## src/rtl/wb_route4.sv

```systemverilog
// Four-channel result router: each accepted word lands in a one-entry
// buffer selected by in_sel, and each buffer is drained by its own consumer.
module wb_route4 #(
    parameter int WIDTH = 16
) (
    input  logic             clk,
    input  logic             rst,
    input  logic [WIDTH-1:0] in_data,
    input  logic [1:0]       in_sel,
    input  logic             in_valid,
    output logic             in_ready,
    output logic [WIDTH-1:0] out_data0,
    output logic [WIDTH-1:0] out_data1,
    output logic [WIDTH-1:0] out_data2,
    output logic [WIDTH-1:0] out_data3,
    output logic [3:0]       out_valid,
    input  logic [3:0]       out_ready,
    output logic [7:0]       stall_cnt
);

    // Handshake: a word moves when valid and ready are both high at a rising
    // edge; ready never waits on valid, and valid never waits on ready.
    typedef enum logic {
        EMPTY = 1'b0,
        FULL  = 1'b1
    } chan_state_t;

    chan_state_t      state_q [4];
    chan_state_t      state_d [4];
    logic [WIDTH-1:0] data_q  [4];
    logic [WIDTH-1:0] data_d  [4];
    logic [7:0]       stall_q;
    logic [7:0]       stall_d;
    logic             accept;

    // A full channel can still take a word if its consumer drains this cycle.
    assign in_ready = (state_q[in_sel] == EMPTY) | out_ready[in_sel];
    assign accept   = in_valid & in_ready;

    always_comb begin
        for (int k = 0; k < 4; k++) begin
            state_d[k] = state_q[k];
            data_d[k]  = data_q[k];
            if (state_q[k] == FULL && out_ready[k]) begin
                state_d[k] = EMPTY;
            end
        end
        if (accept) begin
            state_d[in_sel] = FULL;
            data_d[in_sel]  = in_data;
        end
        stall_d = stall_q;
        if (in_valid && !in_ready && stall_q != 8'hFF) begin
            stall_d = stall_q + 8'd1;
        end
    end

    always_ff @(posedge clk or posedge rst) begin
        if (rst) begin
            for (int k = 0; k < 4; k++) begin
                state_q[k] <= EMPTY;
                data_q[k]  <= '0;
            end
            stall_q <= '0;
        end else begin
            for (int k = 0; k < 4; k++) begin
                state_q[k] <= state_d[k];
                data_q[k]  <= data_d[k];
            end
            stall_q <= stall_d;
        end
    end

    always_comb begin
        for (int k = 0; k < 4; k++) begin
            out_valid[k] = (state_q[k] == FULL);
        end
    end

    assign out_data0 = data_q[0];
    assign out_data1 = data_q[1];
    assign out_data2 = data_q[2];
    assign out_data3 = data_q[3];
    assign stall_cnt = stall_q;

endmodule

```

## config.mk

```make
export PLATFORM = asap7
export DESIGN_NAME = wb_route4
export DESIGN_NICKNAME = d
export VERILOG_FILES = /design/src/rtl/wb_route4.sv
export SDC_FILE = /design/constraint.sdc
export NUM_CORES = 1
export LEC_CHECK = 0
export BUFFER_PORTS_ARGS = -buffer_cell BUFx3_ASAP7_75t_R
export CAP_MARGIN = 20
export CORE_MARGIN = 1.2
export CORE_UTILIZATION = 50
export CORNER = BC
export CTS_CLUSTER_DIAMETER = 8
export DETAILED_ROUTE_END_ITERATION = 16
export PLACE_DENSITY = 0.75
export REMOVE_ABC_BUFFERS = 1
export SLEW_MARGIN = 0
export SYNTH_ARGS = -nofsm -noshare
export SYNTH_HDL_FRONTEND = slang
export SYNTH_SLANG_ARGS = --single-unit
```

## constraint.sdc

```tcl
# times in ps, capacitances in fF
create_clock -name clk -period 596 [get_ports clk]
set_clock_uncertainty 5 [all_clocks]
set_input_delay 119.2 -clock clk [delete_from_list [all_inputs] [get_ports clk]]
set_output_delay 119.2 -clock clk [all_outputs]
set_load 2 [all_outputs]
```

After elaboration in Yosys (flattened, before gate mapping):

Index checks and enable logic that the tools add are counted.
Widths: inputs -> output; s select.

* add/sub/neg operators: 1
* order comparisons: 3
* eq/ne operators: 1
* mux-type cells: 15
* bitwise gates (word level): 5
* reductions and logical operators: 8

Operators with widths (number)
* $bwmux 64: 1
* $demux 16 s2: 1
* $mux 16: 1
* $add 8x1->8 const B: 1
* $mux 1: 8
* $ne 8x8->1 const B: 1
* $logic_and 1x1->1: 7
* $bmux 1 s2: 2
* $mux 4: 1
* $or 4x4->4: 1
* $ge 3x3->1 const B: 1
* $lt 2x3->1 const B: 1
* $lt 3x1->1 const B: 1
* $not 2->3: 1
* $demux 1 s2: 1
* $and 1x1->1: 1
* $logic_not 1->1: 1
* $not 1->1: 1
* $or 1x1->1: 1

* flip-flop bits (word level): 76
* output and inout port bits: 77
* word-level logic and storage cells: 42

Longest topological paths before layout:

* depth in word-level cells: 9
* mapped depth: 7
* gate-level depth less buffers: 5

Least setup slack after synthesis:

OpenSTA, ideal clock, no wires.

* kind: input -> output
* from: in in_sel[0]
* to: out in_ready
* arrival: 186.5 ps
* data required time: 471.8 ps
* path slack: 285.3 ps
* cell stages on the path: 4
* path through: BUFx6f INVx6 OA211x2 OR2x2

* word-level cells in the longest chain between the ends: 6

RTL lines
* start: declaration: line 9 `input logic [1:0] in_sel,`
* $not 2->3 (implied by the code): line 37 `assign in_ready = (state_q[in_sel] == EMPTY) | out_ready[in_sel];`
* $bmux 1 s2: line 37
* $mux 1 (implied by the code) (2 in series): line 37
* $not 1->1: line 37
* $or 1x1->1 (*): line 37
* end: declaration: line 11 `output logic in_ready,`

Every way passes the cells marked *; elsewhere a longest branch is shown, timed or not. The select of a mux whose other input is x is not followed.

Final worst setup path:

Same ends and word-level chain as after synthesis.

==> summary.md <==
| Metric | Value |
|---|---|
| Yosys warns | `1` |
| Post-CTS Resized | `0` |
| Avg Inst Size Synth | `approximately 0.15 µm²` |
| Setup_tns | `0 ps` |
| Vias in the first global route | `3507` |
| CTS tree | `built` |
| Worst slew pin tran | `about 130 ps` |
| PwrDens | `~9200 mW/mm²` |
| Cell family with most CP delay | `buffers and inverters` |
| Area of the multi-input gates | `16.5 µm²` |
| Critical Path AT | `256 ps` |
| CTS root buffer | `BUFx2` |
| Mapped Cells | `347` |
| HPWL reported at the end of detailed placement | `754 µm` |
| DRC Markers | `0` |
| Synthesized area | `50.5 µm²` |
| Largest net degree at the start of global routing | `77` |
| Cts bufs inserted | `9` |
| Share of cells above drive strength 1 | `between 30% and 40%` |
| Finished Layout Cells | `just under 600` |
| Vias/cell | `around 6.3` |
| Crit path time final | `about 380 ps` |
| Worst path max stage delay | `36 ps` |
| Htree depth | `3` |
| Hold Buf Count CTS | `0` |
| Ant diodes | `0` |
| Drt pass-1 iters | `4` |
| Worst-Skew Late Latency | `46 ps` |
| Fillers | `522` |
| CP Data Required Time | `472 ps` |
| Cell taking the most area after synthesis | `DFFASRHQNx1` |
| Leak | `31.0 nW` |
| Post-route cell area | `approximately 65 µm²` |
| Post-synthesis register bit count | `76` |
| Largest cells by area after synthesis | `DFFASRHQNx1 (57%), OA21x2 (14%), AO21x1 (8.3%), INVx1 (6.9%), NAND2x1 (3.8%)` |
| Worst VDD drop | `0.00366 V` |
| Max-Cap Viols | `0` |
| I/O pin total | `102` |
| Initial drt markers | `114` |
| Worst path bufs/invs | `3` |
| Most common cell after layout, fill and taps aside | `BUFx3` |
| Seq/Total Area, Yosys | `57.0%` |
| Vias | `3725` |
| Area Overhead vs Synth | `29.5%` |
| Post-Place Cells | `around 580` |
| Top cell type's share of synthesized area | `57.0%` |
| Post-Route WL | `1.10 mm` |
| GP Congestion | `around 0.53` |
| Register area | `around 29 µm²` |
| CP Max Fanout | `37` |
| Chip Width | `12.5 µm` |
| Most frequent cells in the layout | `BUFx3 (101), INVx1 (79), DFFASRHQNx1 (76), TIEHIx1 (76), OA21x2 (67)` |
| Worst slew margin | `57.9%` |
| Hold WC Path Type | `reg2reg` |
| Initial core utilization | `52.0%` |
| WL/cell | `1.86 µm` |
| Buffer levels on the longest clock path | `2` |
| Clk sinks | `76` |
| Crit-path slowest cell | `OA211x2` |
| Status | `finished, final reports clean` |
| Area post-placement | `63.2 µm²` |
| Netlist cell types | `21` |
| Core area | `between 90 and 100 µm²` |
| Port-buffer cells | `101` |
| Num rows | `36` |
| Hold Violations, Final | `0` |
| Cell Chain, Critical Path | `BUFx3, INVx6, OA211x2, OR2x2, BUFx3` |
| Die area | `between 150 and 200 µm²` |
| Final setup vio count | `0` |
| Fmax | `2630 MHz` |
| RSZ-0062 raised after global routing | `no` |
| Max-slew violations | `0` |
| Die H | `12.5 µm` |
| CP endpoint kind | `primary output` |
| Overflow after GRT | `0` |
| Nets | `543` |
| Final hold slack | `between 30 and 40 ps` |
| Clock slew at reported path FFs | `24 ps` |
| Postcts setup bufs | `0` |
| First-pass GRT wire length | `1.73 mm` |
| DRT antenna net count | `0` |
| Crit share post-route | `63.9%` |
| Kind of critical path | `in2out` |
| Cell mode on critical path | `BUFx3` |
| Startpoint type of the worst setup path | `input pin` |
| All-layer global routing usage | `8.85%` |
-- worst reg2reg max path: stages, from the launching register on --
cell         delay (ps)
DFFASRHQNx1          46
OR2x2                22
AND3x1               50
NAND2x1              79
OA21x2               34
-- final cells by class --
class / count / area share (%)
tie: 76 / 5.08
sequential: 76 / 44.0
inverter: 81 / 5.55
tap: 72 / 3.21
timing repair buffer: 104 / 14.4
clock buffer: 14 / 2.45
multi-input combinational: 170 / 25.2
-- layer usage --
layer  vias up  wire length [µm]  track usage [%]
M3         278               511             16.6
M4          54               157             3.80
M2        2043               393             20.6
M5           0                40             2.73
M6           0                 0                0
M7           -                 0                0
M1        1350                 -                -
-- cell families (layout without fill, tap and decap cells) --
kind of cell	count (synthesis)	after routing	synth area share (%)
AO/OA/AOI/OAI	121	121	23.2
flip-flops	76	76	57.0
XOR/XNOR	4	4	1.33
buffers and inverters	100	199	10.2
other	1	76	0.0866
AND/OR/NAND/NOR	45	45	8.11
-- power by group --
group / switching [mW] / internal, mW
sequential: 0.0216 / 0.227
clock: 0.0630 / 0.0636
combinational: 0.101 / 0.123
total: 0.186 / 0.414
-- state kept, by name, summed over array words and instances, names as in the netlist --
| register | cells |
|---|---|
| out_data1 | 16 |
| out_data0 | 16 |
| out_data2 | 16 |
| out_valid | 4 |
| stall_cnt | 8 |
| out_data3 | 16 |
-- path summary, 6_finish.rpt --
kind                       cells after the start                  endpoint                      from  slack, ps
setup / recovery                               5                  in_ready                 in_sel[0]        215
hold / removal                                 1  stall_cnt[7]$_DFFE_PP0P_  stall_cnt[7]$_DFFE_PP0P_         37
setup reg to reg                               4  out_data3[1]$_DFFE_PP0P_    out_valid[3]$_DFF_PP0_        348
hold reg to reg                                1  stall_cnt[7]$_DFFE_PP0P_  stall_cnt[7]$_DFFE_PP0P_         37
max in group asynchronous                      3  out_data3[3]$_DFFE_PP0P_                       rst        421
min in group asynchronous                      2  stall_cnt[2]$_DFFE_PP0P_                       rst         91
-- cells in the mapped netlist (all sizes together) --
library cell	n
INV	81
DFFASRHQN	76
OA21	67
AO21	48
NAND2	22
BUF	19
OR3	7
NOR2	4
OR2	4
OR4	4
XNOR2	4
OA211	3
AND3	2
OAI21	2
AOI21	1
NOR3	1
OR5	1
TIEHI	1
-- per-stage QoR --
| stage | utilization (%) | power [mW] | worst slack, ps |
|---|---|---|---|
| final | 67.4 | 0.599 | 215 |
| after global routing | 67.4 | 0.619 | 214 |
| after global placement | 65.1 | 0.476 | 224 |
| after detailed placement | 65.1 | 0.478 | 223 |
| after floorplan | - | 0.393 | 290 |
| after CTS | 66.7 | 0.600 | 223 |
Note: power is estimated with default switching activity, not from simulation.
